$ cat src/rtl/btn_pkg.sv
// -----------------------------------------------------------------------------
// btn_pkg
// Shared definitions for the push-button conditioning logic.
//  - btn_state_e           : 2-bit debounce FSM state encoding
//  - STABLE_CYCLES_DEFAULT : default stability window (10 ms at 100 MHz)
// No ports; imported by btn_debounce_pulse.
// -----------------------------------------------------------------------------
package btn_pkg;

  // Debounce FSM states: two settled levels plus a qualifying state for each
  // direction of change.
  typedef enum logic [1:0] {
    S_ZERO  = 2'd0,
    S_WAIT1 = 2'd1,
    S_ONE   = 2'd2,
    S_WAIT0 = 2'd3
  } btn_state_e;

  // Consecutive synchronised-stable cycles needed before a new level is accepted.
  localparam int unsigned STABLE_CYCLES_DEFAULT = 1_000_000;

endpackage : btn_pkg

$ cat src/rtl/sync_2ff.sv
// -----------------------------------------------------------------------------
// sync_2ff
// Two-flop synchroniser for a single asynchronous pad input.
// Ports:
//  clk   in  1  destination clock
//  reset in  1  asynchronous active-low reset, clears both flops
//  d     in  1  asynchronous input
//  q     out 1  synchronised output (second flop)
// -----------------------------------------------------------------------------
module sync_2ff (
  input  logic clk,
  input  logic reset,
  input  logic d,
  output logic q
);

  logic meta_q;
  logic sync_q;

  // The first flop may go metastable; only the second flop is consumed.
  always_ff @(posedge clk or negedge reset) begin
    if (!reset) begin
      meta_q <= 1'b0;
      sync_q <= 1'b0;
    end else begin
      meta_q <= d;
      sync_q <= meta_q;
    end
  end

  assign q = sync_q;

endmodule : sync_2ff

$ cat src/rtl/btn_debounce_pulse.sv
// -----------------------------------------------------------------------------
// btn_debounce_pulse
// Conditions a raw, bouncy push-button for the LED toggle stage: synchronises
// the pin, requires STABLE_CYCLES consecutive stable samples before accepting a
// new level, and emits single-cycle press/release pulses.
// Parameters:
//  STABLE_CYCLES  stability window in clk cycles (>= 1)
// Ports:
//  clk            in  1  system clock
//  reset          in  1  asynchronous active-low reset
//  btn_raw        in  1  raw pad input, asynchronous to clk
//  db_level       out 1  debounced level (registered)
//  press_pulse    out 1  one-cycle pulse on accepted 0->1 (registered)
//  release_pulse  out 1  one-cycle pulse on accepted 1->0 (registered)
// -----------------------------------------------------------------------------
module btn_debounce_pulse
  import btn_pkg::*;
#(
  parameter int unsigned STABLE_CYCLES = STABLE_CYCLES_DEFAULT
) (
  input  logic clk,
  input  logic reset,
  input  logic btn_raw,
  output logic db_level,
  output logic press_pulse,
  output logic release_pulse
);

  localparam int unsigned     CNT_W    = $clog2(STABLE_CYCLES + 1);
  localparam logic [CNT_W-1:0] CNT_LAST = CNT_W'(STABLE_CYCLES - 1);

  logic             btn_sync;
  btn_state_e       state_q;
  logic [CNT_W-1:0] cnt_q;
  logic [CNT_W-1:0] cnt_d;
  logic             cnt_done;
  logic             db_level_q;
  logic             press_q;
  logic             release_q;

  sync_2ff u_sync (
    .clk   (clk),
    .reset (reset),
    .d     (btn_raw),
    .q     (btn_sync)
  );

  // The counter only advances while below CNT_LAST, so it never wraps.
  assign cnt_d    = cnt_q + CNT_W'(1);
  assign cnt_done = (cnt_q == CNT_LAST);

  // Debounce FSM. The entry edge of a WAIT state is itself the first stable
  // sample, and the last sample is checked on the cnt_done edge, so a bounce
  // arriving right at the end still aborts the change.
  // db_level is updated together with the state so it is high exactly in
  // S_ONE and S_WAIT0, and rises in the same cycle as press_pulse.
  always_ff @(posedge clk or negedge reset) begin
    if (!reset) begin
      state_q    <= S_ZERO;
      cnt_q      <= '0;
      db_level_q <= 1'b0;
      press_q    <= 1'b0;
      release_q  <= 1'b0;
    end else begin
      press_q   <= 1'b0;
      release_q <= 1'b0;
      case (state_q)
        S_ZERO: begin
          if (btn_sync) begin
            state_q <= S_WAIT1;
            cnt_q   <= '0;
          end
        end
        S_WAIT1: begin
          if (!btn_sync) begin
            state_q <= S_ZERO;
          end else if (cnt_done) begin
            state_q    <= S_ONE;
            db_level_q <= 1'b1;
            press_q    <= 1'b1;
          end else begin
            cnt_q <= cnt_d;
          end
        end
        S_ONE: begin
          if (!btn_sync) begin
            state_q <= S_WAIT0;
            cnt_q   <= '0;
          end
        end
        S_WAIT0: begin
          if (btn_sync) begin
            state_q <= S_ONE;
          end else if (cnt_done) begin
            state_q    <= S_ZERO;
            db_level_q <= 1'b0;
            release_q  <= 1'b1;
          end else begin
            cnt_q <= cnt_d;
          end
        end
        default: begin
          state_q    <= S_ZERO;
          cnt_q      <= '0;
          db_level_q <= 1'b0;
        end
      endcase
    end
  end

  assign db_level      = db_level_q;
  assign press_pulse   = press_q;
  assign release_pulse = release_q;

endmodule : btn_debounce_pulse

$ cat config.mk
export PLATFORM = asap7
export DESIGN_NAME = btn_debounce_pulse
export DESIGN_NICKNAME = d
export VERILOG_FILES = /design/src/rtl/btn_pkg.sv /design/src/rtl/sync_2ff.sv /design/src/rtl/btn_debounce_pulse.sv
export SDC_FILE = /design/constraint.sdc
export NUM_CORES = 1
export LEC_CHECK = 0
export BUFFER_PORTS_ARGS = -buffer_cell BUFx3_ASAP7_75t_R
export CORE_UTILIZATION = 55
export CORNER = BC
export CTS_CLUSTER_SIZE = 12
export DETAILED_ROUTE_END_ITERATION = 8
export GPL_ROUTABILITY_DRIVEN = 1
export HOLD_SLACK_MARGIN = 2.0
export PLACE_DENSITY = 0.85
export SLEW_MARGIN = 20
export SYNTH_ARGS = -nofsm -noshare
export SYNTH_HDL_FRONTEND = slang
export SYNTH_SLANG_ARGS = --single-unit
$ cat constraint.sdc
# times in ps, capacitances in fF
create_clock -name clk -period 640 [get_ports clk]
set_clock_uncertainty 10 [all_clocks]
set_input_delay 96 -clock clk [delete_from_list [all_inputs] [get_ports clk]]
set_output_delay 96 -clock clk [all_outputs]
set_load 2 [all_outputs]
$ cat asap7_excerpts/config.mk
# Excerpt of asap7/config.mk
# A value set with ?= is a default, which the design's own settings replace.
export DONT_USE_CELLS          = *x1p*_ASAP7* *xp*_ASAP7*
export DONT_USE_CELLS          += SDF* ICG*
export PLACE_DENSITY ?= 0.60
export MIN_ROUTING_LAYER       ?= M2
export MIN_CLK_ROUTING_LAYER   ?= M4
export MAX_ROUTING_LAYER       ?= M7
$ cat asap7_excerpts/tech.lef
# Excerpt of asap7/lef/asap7_tech_1x_201209.lef
LAYER M2
  TYPE ROUTING ;
  DIRECTION HORIZONTAL ;
  WIDTH 0.018 ;
  PITCH 0.045 0.036 ;
END M2
LAYER M3
  TYPE ROUTING ;
  DIRECTION VERTICAL ;
  PITCH 0.036 ;
  WIDTH 0.018 ;
END M3
LAYER M4
  TYPE ROUTING ;
  DIRECTION HORIZONTAL ;
  PITCH 0.048 ;
  WIDTH 0.024 ;
END M4
LAYER M5
  TYPE ROUTING ;
  DIRECTION VERTICAL ;
  PITCH 0.048 ;
  WIDTH 0.024 ;
END M5
LAYER M6
  TYPE ROUTING ;
  DIRECTION HORIZONTAL ;
  PITCH 0.064 ;
  WIDTH 0.032 ;
END M6
LAYER M7
  TYPE ROUTING ;
  DIRECTION VERTICAL ;
  PITCH 0.064 ;
  WIDTH 0.032 ;
  TYPE ROUTING ;
  DIRECTION VERTICAL ;
END M7
# Excerpt of asap7/lef/asap7sc7p5t_28_R_1x_220121a.lef
SITE asap7sc7p5t
  CLASS CORE ;
  SIZE 0.054 BY 0.270 ;
END asap7sc7p5t
$ cat asap7_excerpts/setRC.tcl
# Excerpt of asap7/setRC.tcl
# kohm/um and fF/um, for estimates until the routed wires are extracted.
set_layer_rc -layer M2 -resistance 4.62311E-02 -capacitance 1.84542E-01
set_layer_rc -layer M3 -resistance 3.63251E-02 -capacitance 1.53955E-01
set_layer_rc -layer M4 -resistance 2.03083E-02 -capacitance 1.89434E-01
set_layer_rc -layer M5 -resistance 1.93005E-02 -capacitance 1.71593E-01
set_layer_rc -layer M6 -resistance 1.18619E-02 -capacitance 1.76146E-01
set_layer_rc -layer M7 -resistance 1.25311E-02 -capacitance 1.47030E-01
set_wire_rc -signal -resistance 3.23151E-02 -capacitance 1.73323E-01
set_wire_rc -clock -resistance 5.13971E-02 -capacitance 1.44549E-01
$ cat asap7_excerpts/cells.lib
/* Parts of the Liberty data used for synthesis and timing (excerpt, values as in the source). It
   holds, for a selection of cell families, the type with the most total area after synthesis of run
   1. It also covers part of the worst setup path after layout of run 1. Delay tables are given for
   some arcs of that path, cut to the rows and columns near its slews and loads. Where several
   tables fit an arc's edges, the slowest sets its delay; tables that set no delay on this path are
   left out. The other tables are samples, cut to their first index points. Units and nominal
   conditions, the same in each file, are given once. Everything else is left out. */
/* asap7/lib/NLDM/asap7sc7p5t_AO_RVT_FF_nldm_211120.lib.gz */
library (asap7sc7p5t_AO_RVT_FF_nldm_211120) {
  delay_model : table_lookup;
  capacitive_load_unit (1,ff);
  leakage_power_unit : "1pW";
  time_unit : "1ps";
  voltage_unit : "1V";
  nom_temperature : 0;
  nom_voltage : 0.77;
  operating_conditions (PVT_0P77V_0C) {
    process : 1;
    temperature : 0;
    voltage : 0.77;
  }
  lu_table_template (delay_template_7x7_x1) {
    variable_1 : input_net_transition;
    variable_2 : total_output_net_capacitance;
  }
  cell (AOI22x1_ASAP7_75t_R) {
    area : 0.1458;
    leakage_power () {
      value : 122.703;
    }
    pin (Y) {
      direction : output;
      function : "(!A1 * !B1) + (!A1 * !B2) + (!A2 * !B1) + (!A2 * !B2)";
      max_capacitance : 46.08;
      timing () {
        related_pin : "A1";
        timing_sense : negative_unate;
        timing_type : combinational;
        when : "(A2 * !B1 * B2)";
        cell_rise (delay_template_7x7_x1) {
          index_1 ("20, 40");
          index_2 ("0.72, 1.44");
          values ( \
            "13.2401, 15.4422", \
            "17.2569, 20.0183" \
          );
        }
      }
    }
    pin (A1) {
      direction : input;
      capacitance : 1.19891;
      rise_capacitance : 1.19891;
      fall_capacitance : 1.18192;
    }
    pin (A2) {
      direction : input;
      capacitance : 1.33496;
      rise_capacitance : 1.33496;
      fall_capacitance : 1.33453;
    }
    pin (B1) {
      direction : input;
      capacitance : 1.10319;
      rise_capacitance : 1.10246;
      fall_capacitance : 1.10319;
    }
    pin (B2) {
      direction : input;
      capacitance : 1.24856;
      rise_capacitance : 1.23395;
      fall_capacitance : 1.24856;
    }
  }
}
/* asap7/lib/NLDM/asap7sc7p5t_SIMPLE_RVT_FF_nldm_211120.lib.gz */
library (asap7sc7p5t_SIMPLE_RVT_FF_nldm_250407) {
  lu_table_template (delay_template_7x7) {
    variable_1 : input_net_transition;
    variable_2 : total_output_net_capacitance;
  }
  power_lut_template (power_template_7x7) {
    variable_1 : input_transition_time;
    variable_2 : total_output_net_capacitance;
  }
  cell (AND5x1_ASAP7_75t_R) {
    area : 0.11664;
    pin (Y) {
      direction : output;
      function : "(A * B * C * D * E)";
      max_capacitance : 368.64;
      timing () {
        related_pin : "B";
        timing_sense : positive_unate;
        timing_type : combinational;
        cell_rise (delay_template_7x7) {
          index_1 ("20, 40");
          index_2 ("5.76, 11.52, 23.04");
          values ( \
            "43.4719, 59.4063, 89.8932", \
            "47.1312, 63.1326, 93.6301" \
          );
        }
      }
    }
    pin (A) {
      direction : input;
      capacitance : 0.565781;
      rise_capacitance : 0.563914;
      fall_capacitance : 0.565781;
    }
    pin (B) {
      direction : input;
      capacitance : 0.521039;
      rise_capacitance : 0.521039;
      fall_capacitance : 0.510908;
    }
    pin (C) {
      direction : input;
      capacitance : 0.519626;
      rise_capacitance : 0.519626;
      fall_capacitance : 0.508592;
    }
    pin (D) {
      direction : input;
      capacitance : 0.519304;
      rise_capacitance : 0.519304;
      fall_capacitance : 0.507665;
    }
    pin (E) {
      direction : input;
      capacitance : 0.560405;
      rise_capacitance : 0.560405;
      fall_capacitance : 0.547897;
    }
  }
  cell (NOR3x1_ASAP7_75t_R) {
    area : 0.16038;
    pin (Y) {
      direction : output;
      function : "(!A * !B * !C)";
      max_capacitance : 46.08;
      timing () {
        related_pin : "B";
        timing_sense : negative_unate;
        timing_type : combinational;
        cell_rise (delay_template_7x7) {
          index_1 ("40, 80, 160");
          index_2 ("1.44, 2.88, 5.76");
          values ( \
            "16.0531, 21.0276, 29.6446", \
            "19.3334, 25.7006, 36.2439", \
            "22.9904, 31.4711, 45.1034" \
          );
        }
      }
    }
    pin (A) {
      direction : input;
      capacitance : 1.43523;
      rise_capacitance : 1.43523;
      fall_capacitance : 1.43052;
    }
    pin (B) {
      direction : input;
      capacitance : 1.39649;
      rise_capacitance : 1.34722;
      fall_capacitance : 1.39649;
    }
    pin (C) {
      direction : input;
      capacitance : 1.3572;
      rise_capacitance : 1.30257;
      fall_capacitance : 1.3572;
    }
  }
  cell (OR2x2_ASAP7_75t_R) {
    area : 0.08748;
    pin (Y) {
      direction : output;
      function : "(A) + (B)";
      max_capacitance : 92.16;
      timing () {
        related_pin : "A";
        timing_sense : positive_unate;
        timing_type : combinational;
        cell_rise (delay_template_7x7) {
          index_1 ("40, 80, 160, 320");
          index_2 ("5.76, 11.52");
          values ( \
            "29.649, 37.4877", \
            "35.5156, 43.3421", \
            "43.3287, 51.2177", \
            "53.7418, 61.7519" \
          );
        }
      }
    }
    pin (A) {
      direction : input;
      capacitance : 0.574119;
      rise_capacitance : 0.561511;
      fall_capacitance : 0.574119;
    }
    pin (B) {
      direction : input;
      capacitance : 0.572042;
      rise_capacitance : 0.572042;
      fall_capacitance : 0.571471;
    }
  }
  cell (OR4x1_ASAP7_75t_R) {
    area : 0.10206;
    cell_leakage_power : 68.2901;
    leakage_power () {
      value : 68.2901;
    }
    pin (Y) {
      direction : output;
      function : "(A) + (B) + (C) + (D)";
      max_capacitance : 46.08;
      internal_power () {
        related_pin : "D";
        rise_power (power_template_7x7) {
          index_1 ("5, 10, 20");
          index_2 ("0.72, 1.44, 2.88");
          values ( \
            "0.312288, 0.322456, 0.33174", \
            "0.309583, 0.319919, 0.328465", \
            "0.306128, 0.313366, 0.321875" \
          );
        }
      }
    }
    pin (A) {
      direction : input;
      capacitance : 0.65693;
      rise_capacitance : 0.65693;
      fall_capacitance : 0.65538;
    }
    pin (B) {
      direction : input;
      capacitance : 0.613645;
      rise_capacitance : 0.602144;
      fall_capacitance : 0.613645;
    }
    pin (C) {
      direction : input;
      capacitance : 0.612334;
      rise_capacitance : 0.599666;
      fall_capacitance : 0.612334;
    }
    pin (D) {
      direction : input;
      capacitance : 0.630443;
      rise_capacitance : 0.61667;
      fall_capacitance : 0.630443;
    }
  }
}
/* asap7/lib/NLDM/asap7sc7p5t_SEQ_RVT_FF_nldm_220123.lib */
library (asap7sc7p5t_SEQ_RVT_FF_nldm_220123) {
  lu_table_template (delay_template_7x7) {
    variable_1 : input_net_transition;
    variable_2 : total_output_net_capacitance;
  }
  power_lut_template (passive_power_template_7x1) {
    variable_1 : input_transition_time;
  }
  cell (DFFASRHQNx1_ASAP7_75t_R) {
    area : 0.37908;
    leakage_power () {
      value : 190.671;
    }
    pin (QN) {
      direction : output;
      function : "IQN";
      max_capacitance : 46.08;
      timing () {
        related_pin : "CLK";
        timing_sense : non_unate;
        timing_type : rising_edge;
        cell_fall (delay_template_7x7) {
          index_1 ("20, 40");
          index_2 ("2.88, 5.76, 11.52");
          values ( \
            "51.0991, 60.73, 76.2625", \
            "55.2367, 64.8754, 80.4174" \
          );
        }
      }
    }
    pin (CLK) {
      direction : input;
      capacitance : 0.503152;
      rise_capacitance : 0.503152;
      fall_capacitance : 0.502958;
      internal_power () {
        when : "(!D * !RESETN * !SETN * !QN)";
        rise_power (passive_power_template_7x1) {
          index_1 ("5, 10, 20");
          values ( \
            "0.3345, 0.32966, 0.324972" \
          );
        }
      }
    }
    pin (D) {
      direction : input;
      capacitance : 0.623429;
      rise_capacitance : 0.623429;
      fall_capacitance : 0.620511;
    }
    pin (RESETN) {
      direction : input;
      capacitance : 0.802909;
      rise_capacitance : 0.802909;
      fall_capacitance : 0.800303;
    }
    pin (SETN) {
      direction : input;
      capacitance : 1.16446;
      rise_capacitance : 1.16211;
      fall_capacitance : 1.16446;
    }
    ff (IQN,IQNN) {
      clear : "!SETN";
      clocked_on : "CLK";
      next_state : "!D";
      preset : "!RESETN";
    }
  }
}
# --- Cells and area after synthesis of run 1, for the excerpt's cell types ---
synth_cell_usage:
  columns: ["cell_type", "count", "area_um2"]
  rows:
  - ["DFFASRHQNx1", 27, 10.235]
  - ["OR4x1", 18, 1.837]
  - ["AOI22x1", 10, 1.458]
  - ["NOR3x1", 3, 0.481]
  - ["OR2x2", 5, 0.437]
  - ["AND5x1", 1, 0.117]
  - ["other types (27)", 97, 8.792]
  - ["total", 161, 23.357]

# --- Worst setup path after layout of run 1, arc by arc ---
# Loads are pin plus wire capacitance. Wire resistance can move a delay away from a plain table lookup.
layout_launch:
  path_kind: "reg2reg"
  launch_clk_at_ps: 36.8
layout_path_arcs:
  columns: ["cell_type", "arc", "edge_in_out", "input_wire_delay_ps", "input_slew_ps", "load_fF", "cell_delay_ps"]
  rows:
  - ["DFFASRHQNx1", "CLK->QN", "rise->fall", 0.0, 31.1, 3.37, 54.9]
  - ["OR4x1", "B->Y", "fall->fall", 0.1, 29.9, 8.32, 49.7]
  - ["NOR3x1", "B->Y", "fall->rise", 1.9, 50.3, 2.18, 19.6]
  - ["AND5x1", "B->Y", "rise->rise", 0.2, 25.9, 12.25, 61.3]
  - ["OR2x2", "A->Y", "rise->rise", 0.9, 82.3, 8.54, 39.0]
  - ["INVx4", "A->Y", "rise->fall", 0.6, 31.0, 10.15, 14.8]
  - ["AOI22x1", "A1->Y", "fall->rise", 1.1, 22.0, 0.88, 14.1]
layout_path_end:
  t_arrival_ps: 295.0
  t_required_ps: 654.2
  slack_ps: 359.1

==> qor.txt, run 1 <==
result of the run: finished, final reports clean
Arr. time, crit path: 295 ps
mean number of vias per cell: 7.20
final total power: 0.0937 mW
die area: 72.5 sq um
total number of H-tree levels: 1
type of the worst min-delay path: flop to flop
DRT Wirelength: 400 um
Fillers: 207
number of maximum-capacitance constraint violations: 0
I/O pin count: 6
Via Count: 1671
Routed Antenna Nets: 0
worst path cell trace: OR4x1 > NOR3x1 > AND5x1 > OR2x2 > INVx4 > AOI22x1
Peak Freq: 3.56 GHz
clock tree from TritonCTS: done
Pleak: 11.2 nW
unrepaired setup endpoints after global routing: false
master cell of the clock root buffer: BUFx2_ASAP7_75t_R
die height: 8.52 um
Final Hold Fails: 0
Wirelength per Cell: 1.72 um
share of final-layout standard cells stronger than drive strength 1: 0.167
largest net degree at the start of global routing: 28
yosys synthesis warning count: 1
clock transition at the registers of the reported paths: 32 ps
leading cell types in the layout, fill and taps excluded: DFFASRHQNx1_ASAP7_75t_R (27), TIEHIx1_ASAP7_75t_R (27), INVx1_ASAP7_75t_R (23), OR4x1_ASAP7_75t_R (18), OR3x1_ASAP7_75t_R (11)
number of cell rows: 23
Worst setup EP type: flop
ratio of total power to cell area: 3640 nW/um^2
largest stage delay on the critical path: 61 ps
top cell type by total area after synthesis: DFFASRHQNx1_ASAP7_75t_R
type of element launching the critical path: flop
path type of the worst setup path: flop to flop
first-iteration detailed-routing DRC count: 106
count of pins over their slew limit: 0
buffers from clock root to sink, at most: 2
DRC Markers: 0
worst supply voltage drop on vdd: 0.00132 V
count of different cell masters after synthesis: 33
placer's final routability congestion estimate: 0.533
required arrival time at the worst endpoint: 654 ps
number of nets at the end of the flow: 190
Initial Util: 0.580
post-synthesis async set-or-reset flop share: 1.00
post-synthesis cell area: 23.4 sq um
slowest cell on the critical path: AND5x1_ASAP7_75t_R
Overall Global Routing Usage: 0.0731
portion of the post-synthesis area used by sequential elements: 0.438
cell types occupying the most area after synthesis: DFFASRHQNx1_ASAP7_75t_R (44%), OR4x1_ASAP7_75t_R (7.9%), AOI22x1_ASAP7_75t_R (6.2%)
floorplan core area: 40.2 sq um
Post-CTS Hold Fix Bufs: 0
total setup violations reported at the end of the flow: 0
CTS Buf Count: 3
footprint of the flip-flops and latches: 10.2 sq um
I/O Buffers: 5
fraction of post-synthesis cell area in the top cell type by area: 0.438
vias in the first global route: 1422
relative slew slack: 0.718
final antenna diode count: 0
clock sink count: 27
average size of a mapped cell: 0.145 sq um
number of setup buffers added after CTS: 0
drt first pass iters: 2
slew at the pin closest to its max-slew limit: 90.4 ps
width of the die: 8.52 um
area of the multi-input gates: 11.0 sq um
area overhead of the layout relative to synthesis: 10.2%
post-layout min period: 281 ps
worst-skew pair later-pin latency: 38 ps
number of gates given a new drive strength after cts: 0
overflow left after global routing: 0
number of synthesized register bits: 27
post-DP HPWL: 295 um
wire length of the first global-routing pass: 661 um
final clock period utilization by the worst path: 0.439
sum of negative setup slack: 0 ps
largest fanout on the critical path: 13
cells after synthesis: 161
Most used DFF post-synth: DFFASRHQNx1_ASAP7_75t_R
==> layer usage <==
layer,up-vias,wire (um),share of wire,GRT usage
M1,603,-,-,-
M3,154,196,0.49,0.145
M2,904,143,0.36,0.177
M7,-,0,0,0
M6,0,0,0,0
M5,0,9,0.023,0.0238
M4,10,50,0.13,0.0113
==> power by group <==
group / internal [mW] / switching [mW] / leakage, nW
logic: 0.00588 / 0.00926 / 8.03
registers: 0.0405 / 0.00265 / 2.77
clock network: 0.0171 / 0.0183 / 0.359
total: 0.0634 / 0.0302 / 11.2
==> worst max-delay path: cells and delay by family, from the launching register on <==
kind / cells / cell delay [ps]
AOI/OAI and AO/OA: 1 / 14
DFF: 1 / 55
and+or+nand+nor: 4 / 170
buffers and inverters: 1 / 15
==> cell usage after synthesis, types with 2 or more instances <==
cell type                number
OA22x2_ASAP7_75t_R            4
OR4x1_ASAP7_75t_R            18
OAI21x1_ASAP7_75t_R           3
DFFASRHQNx1_ASAP7_75t_R      27
NOR2x1_ASAP7_75t_R            4
AOI22x1_ASAP7_75t_R          10
AOI21x1_ASAP7_75t_R           2
OR3x1_ASAP7_75t_R            11
NAND2x1_ASAP7_75t_R           3
AO21x1_ASAP7_75t_R            5
BUFx3_ASAP7_75t_R             3
AND3x1_ASAP7_75t_R            9
NOR3x1_ASAP7_75t_R            3
BUFx2_ASAP7_75t_R             4
OA21x2_ASAP7_75t_R            3
OR2x2_ASAP7_75t_R             5
OR3x2_ASAP7_75t_R             2
INVx1_ASAP7_75t_R            23
AND4x1_ASAP7_75t_R            5
NAND3x1_ASAP7_75t_R           3
OA211x2_ASAP7_75t_R           2
==> cell type report <==
type	instances	area share
clock buffers	4	0.0176
flip-flops and latches	27	0.398
repair buffers	5	0.0170
multi-input cells	99	0.427
well taps	46	0.0521
tie cells	27	0.0459
inverters	24	0.0425
==> stage by stage <==
step,worst slack [ps],util,std cells,cell area (sq um),hold WS (ps)
after floorplan,415,-,187,24.5,20.8
after global placement,376,0.628,228,25.3,20.9
after detailed placement,370,0.628,228,25.3,21.4
after CTS,363,0.639,232,25.7,21.8
after global routing,354,0.639,232,25.7,21.9
final,359,0.639,232,25.7,21.8
==> registers in the layout, summed over array words and instances, names as in the netlist <==
register       count
u_sync.meta_q      1
release_pulse      1
db_level           1
u_sync.q           1
press_pulse        1
cnt_q             20
state_q            2
==> path summary, 6_finish.rpt <==
check | start | end | slack [ps] | depth (start not counted)
min in group asynchronous | reset | cnt_q[19] | 49 | 1
max | cnt_q[1] | cnt_q[10] | 359 | 6
min reg2reg | u_sync.meta_q | u_sync.q | 22 | 1
max in group asynchronous | reset | db_level | 554 | 1
max reg2reg | cnt_q[1] | cnt_q[10] | 359 | 6
min | u_sync.meta_q | u_sync.q | 22 | 1
==> cell families (layout without fill, tap and decap cells) <==
kind of cell	after synthesis	after routing	synth area share
flip-flops	27	27	0.438
AND/OR/NAND/NOR	67	67	0.290
buffers and inverters	34	33	0.0893
XOR/XNOR	1	1	0.00687
AO/OA/AOI/OAI	31	31	0.174
other	1	27	0.00187
Note: power is estimated with default switching activity, not from simulation.
==> run 2: changes to the inputs <==
Clock period 640 ps to 280 ps, I/O delays scaled along.
==> run 2 against run 1 <==
  * Sequential power rose by 130%
  * Worst setup slack worse by 330 ps
  * Cell count is 2.6% higher
  * Design area rose by 1.9%
  * Critical endpoint is now cnt_q[18]
  * Largest cell class unchanged
==> qor.txt, run 2 (same netlist as run 1, synthesis figures left out) <==
result of the run: finished, final reports clean
leading cell types in the layout, fill and taps excluded: DFFASRHQNx1_ASAP7_75t_R (27), TIEHIx1_ASAP7_75t_R (27), INVx1_ASAP7_75t_R (23), OR4x1_ASAP7_75t_R (18), OR3x1_ASAP7_75t_R (11)
largest fanout on the critical path: 11
Final Hold Fails: 0
Worst setup EP type: flop
path type of the worst setup path: flop to flop
fin area: 26.2 sq um
placed cell area: 25.5 sq um
clock transition at the registers of the reported paths: 33 ps
I/O pin count: 6
final clock period utilization by the worst path: 0.893
share of final-layout standard cells stronger than drive strength 1: 0.193
slew at the pin closest to its max-slew limit: 85.6 ps
I/O Buffers: 5
reg-to-reg slack, setup: 30 ps
Routed Antenna Nets: 0
clock tree from TritonCTS: done
first-iteration detailed-routing DRC count: 11
required arrival time at the worst endpoint: 307 ps
buffers from clock root to sink, at most: 2
vias in the first global route: 1536
ratio of total power to cell area: 8290 nW/um^2
Most flops, register: cnt_q
number of maximum-capacitance constraint violations: 0
final antenna diode count: 0
die area: 72.5 sq um
total setup violations reported at the end of the flow: 0
DRT Wirelength: 416 um
number of setup buffers added after CTS: 0
largest net degree at the start of global routing: 28
number of gates given a new drive strength after cts: 0
Overall Global Routing Usage: 0.0757
CTS Buf Count: 3
Fillers: 207
worst supply voltage drop on vdd: 0.00351 V
post-layout min period: 250 ps
Wirelength per Cell: 1.75 um
Via Count: 1688
relative slew slack: 0.732
total number of H-tree levels: 1
width of the die: 8.52 um
max reg flops: 20
area overhead of the layout relative to synthesis: 12.2%
Peak Freq: 4.00 GHz
placer's final routability congestion estimate: 0.479
overflow left after global routing: 0
die height: 8.52 um
clock sink count: 27
drt first pass iters: 4
Pleak: 11.7 nW
number of nets at the end of the flow: 196
unrepaired setup endpoints after global routing: false
mean number of vias per cell: 7.09
type of element launching the critical path: flop
count of pins over their slew limit: 0
floorplan core area: 40.2 sq um
sum of negative setup slack: 0 ps
DRC Markers: 0
worst-skew pair later-pin latency: 38 ps
number of cell rows: 23
Initial Util: 0.580
wire length of the first global-routing pass: 694 um
post-DP HPWL: 297 um
type of the worst min-delay path: primary input to asynchronous set/reset pin
registers with the most flip-flops: cnt_q x20, state_q x2
Arr. time, crit path: 277 ps
master cell of the clock root buffer: BUFx2_ASAP7_75t_R
## run 2: repair_timing
action,4_1_cts,5_1_grt
hold buffers,3,0
endpoints found under the setup margin,0,0
hold endpoints to repair,28,0
## run 2: final timing paths
path                       depth (start not counted)            end     startpoint
min in group clk                                   3  u_sync.meta_q        btn_raw
hold reg to reg                                    1       u_sync.q  u_sync.meta_q
hold / removal                                     2      cnt_q[17]          reset
setup reg to reg                                   5      cnt_q[18]       cnt_q[1]
setup / recovery                                   5      cnt_q[18]       cnt_q[1]
max in group asynchronous                          2      cnt_q[13]          reset
## run 2: final cells by class
type,instances,area [sq um],area share
multi-input combinational,99,11.0,0.419
sequential,27,10.2,0.390
tap,46,1.34,0.0512
tie,27,1.18,0.0451
inverter,24,1.09,0.0417
timing repair buffer,11,0.919,0.0350
clock buffer,4,0.452,0.0172
## run 2: per-stage QoR
step | hold slack [ps] | total power, mW | utilization | instances | setup WS (ps)
finish | 6.21 | 0.217 | 0.651 | 238 | 30.1
global route | 5.63 | 0.224 | 0.651 | 238 | 27.7
CTS | 6.82 | 0.217 | 0.651 | 238 | 31.8
detailed placement | 21.6 | 0.135 | 0.635 | 231 | 36.1
global placement | 21.0 | 0.134 | 0.635 | 231 | 38.8
floorplan | 15.1 | 0.131 | - | 187 | 54.9
## run 2: critical path, cell delays in order, from the launching register on
cell                     delay, ps
DFFASRHQNx1_ASAP7_75t_R         55
OR4x1_ASAP7_75t_R               49
OR3x1_ASAP7_75t_R               28
OR4x1_ASAP7_75t_R               46
OA211x2_ASAP7_75t_R             42
OA22x2_ASAP7_75t_R              19
## run 2: where the power goes
part / switching, mW / internal [mW] / total, mW / leakage (nW)
combinational: 0.0210 / 0.0141 / 0.0352 / 8.57
clock: 0.0444 / 0.0391 / 0.0835 / 0.359
sequential: 0.00603 / 0.0925 / 0.0986 / 2.77
## run 2: routing by layer
metal	GRT usage	wire length (um)	vias up
M1	-	-	615
M2	0.175	139	930
M3	0.162	218	134
M4	0.0119	51	9
M5	0.0175	8	0
M6	0	0	0
M7	0	0	-
==> run 3: changes to the inputs <==
Settings changed: MAX_ROUTING_LAYER set to M5.
==> run 3 against run 2 <==
  * Count of clock-buffer cells in the layout did not move
  * Non-clock buffer count did not move
  * Combinational power barely moved
  * Critical path depth rose by 1
  * Via count rose by 1.2%
  * Cell count did not move
  * Worst hold slack got worse by 0.073 ps
  * Critical path type unchanged
  * Largest cell class unchanged
==> qor.txt, run 3 (same netlist as run 1, synthesis figures left out) <==
Via Count: 1708
mean number of vias per cell: 7.18
most common cell type on the critical path: OR4x1_ASAP7_75t_R
WP buf/inv: 1
die height: 8.52 um
clock sink count: 27
vias in the first global route: 1493
DRC Markers: 0
required arrival time at the worst endpoint: 303 ps
area overhead of the layout relative to synthesis: 11.5%
clock transition at the registers of the reported paths: 32 ps
worst-skew pair later-pin latency: 38 ps
largest fanout on the critical path: 11
ratio of total power to cell area: 7490 nW/um^2
master cell of the clock root buffer: BUFx2_ASAP7_75t_R
Post-CTS Hold Fix Bufs: 3
drt first pass iters: 4
Wirelength per Cell: 1.72 um
fin area: 26.1 sq um
Arr. time, crit path: 272 ps
Overall Global Routing Usage: 0.0964
Most flops, register: cnt_q
largest net degree at the start of global routing: 28
share of final-layout standard cells stronger than drive strength 1: 0.193
type of element launching the critical path: flop
total setup violations reported at the end of the flow: 0
number of setup buffers added after CTS: 0
Sw Share: 0.354
critical path's top delay family: simple AND/OR/NAND/NOR gates
R2R depth: 6
final std cells w/o fill: 238
sequential fraction of design power: 0.505
overflow left after global routing: 0
CTS Buf Count: 3
internal power: 0.126 mW
Post-Place Cells: 231
final clock period utilization by the worst path: 0.891
Switching Power: 0.0691 mW
Worst setup EP type: flop
final antenna diode count: 0
number of gates given a new drive strength after cts: 0
relative slew slack: 0.723
path type of the worst setup path: flop to flop
clock tree from TritonCTS: done
number of maximum-capacitance constraint violations: 0
worst supply voltage drop on vdd: 0.00293 V
leading cell types in the layout, fill and taps excluded: DFFASRHQNx1_ASAP7_75t_R (27), TIEHIx1_ASAP7_75t_R (27), INVx1_ASAP7_75t_R (23), OR4x1_ASAP7_75t_R (18), OR3x1_ASAP7_75t_R (11)
registers with the most flip-flops: cnt_q x20, state_q x2
Peak Freq: 4.01 GHz
DRT Wirelength: 409 um
wire length of the first global-routing pass: 671 um
width of the die: 8.52 um
die area: 72.5 sq um
type of the worst min-delay path: primary input to asynchronous set/reset pin
placed cell area: 25.5 sq um
Routed Antenna Nets: 0
buffers from clock root to sink, at most: 2
total number of H-tree levels: 1
floorplan core area: 40.2 sq um
first-iteration detailed-routing DRC count: 30
max reg flops: 20
Final Hold Fails: 0
result of the run: finished, final reports clean
cell depth of the worst setup path: 6
count of pins over their slew limit: 0
worst path cell trace: OR4x1 > OR3x1 > OR4x1 > BUFx3 > NAND3x1 > AOI22x1
unrepaired setup endpoints after global routing: false
Pleak: 11.5 nW
number of nets at the end of the flow: 196
slew at the pin closest to its max-slew limit: 88.8 ps
Combinational Power Share: 0.181
post-layout min period: 249 ps
slowest cell on the critical path: DFFASRHQNx1_ASAP7_75t_R
I/O pin count: 6
I/O Buffers: 5
placer's final routability congestion estimate: 0.526
sum of negative setup slack: 0 ps
post-DP HPWL: 299 um
number of cell rows: 23
largest stage delay on the critical path: 55 ps
part of the power in the clock network: 0.314
Initial Util: 0.580
run 3: worst register-to-register path: stages, from the launching register on:
cell	delay, ps
DFFASRHQNx1_ASAP7_75t_R	55
OR4x1_ASAP7_75t_R	49
OR3x1_ASAP7_75t_R	28
OR4x1_ASAP7_75t_R	47
BUFx3_ASAP7_75t_R	28
NAND3x1_ASAP7_75t_R	16
AOI22x1_ASAP7_75t_R	12
run 3: area by class of cell:
type | instances | area, sq um
Tap cell | 46 | 1.34
Clock buffer | 4 | 0.292
Fill cell | 199 | 14.2
Timing Repair Buffer | 11 | 0.919
Sequential cell | 27 | 10.2
Inverter | 24 | 1.09
Multi-Input combinational cell | 99 | 11.0
Tie cell | 27 | 1.18
run 3: routing by layer:
metal  vias up  global-route usage  wire [um]
M1         615                   -          -
M2         949               0.168        140
M3         134               0.157        216
M4          10              0.0119         45
M5           0              0.0213          6
M6           0                   -          0
M7           -                   -          0
run 3: worst paths after layout:
| kind | startpoint | slack [ps] | endpoint |
|---|---|---|---|
| max in group asynchronous | reset | 236 | cnt_q[13] |
| worst max-delay path | cnt_q[1] | 31 | cnt_q[10] |
| min in group clk | btn_raw | 14 | u_sync.meta_q |
| worst min-delay path | reset | 6 | cnt_q[17] |
| worst max register to register | cnt_q[1] | 31 | cnt_q[10] |
| worst min register to register | u_sync.meta_q | 22 | u_sync.q |
run 3: stage by stage:
step	utilization	hold slack (ps)	worst slack, ps	power [mW]
after global placement	0.635	21.0	38.8	0.134
after CTS	0.647	7.09	33.1	0.196
after detailed placement	0.635	21.8	34.5	0.135
after floorplan	-	15.1	54.9	0.131
after global routing	0.647	4.79	27.7	0.201
final	0.647	6.14	30.6	0.195
run 3: power groups by stage:
stage | combinational (mW) | clock [mW] | sequential [mW]
global route | 0.0365 | 0.0661 | 0.0987
CTS | 0.0350 | 0.0623 | 0.0983
global placement | 0.0333 | 0 | 0.101
finish | 0.0353 | 0.0612 | 0.0985
detailed placement | 0.0340 | 0 | 0.101
floorplan | 0.0301 | 0 | 0.101
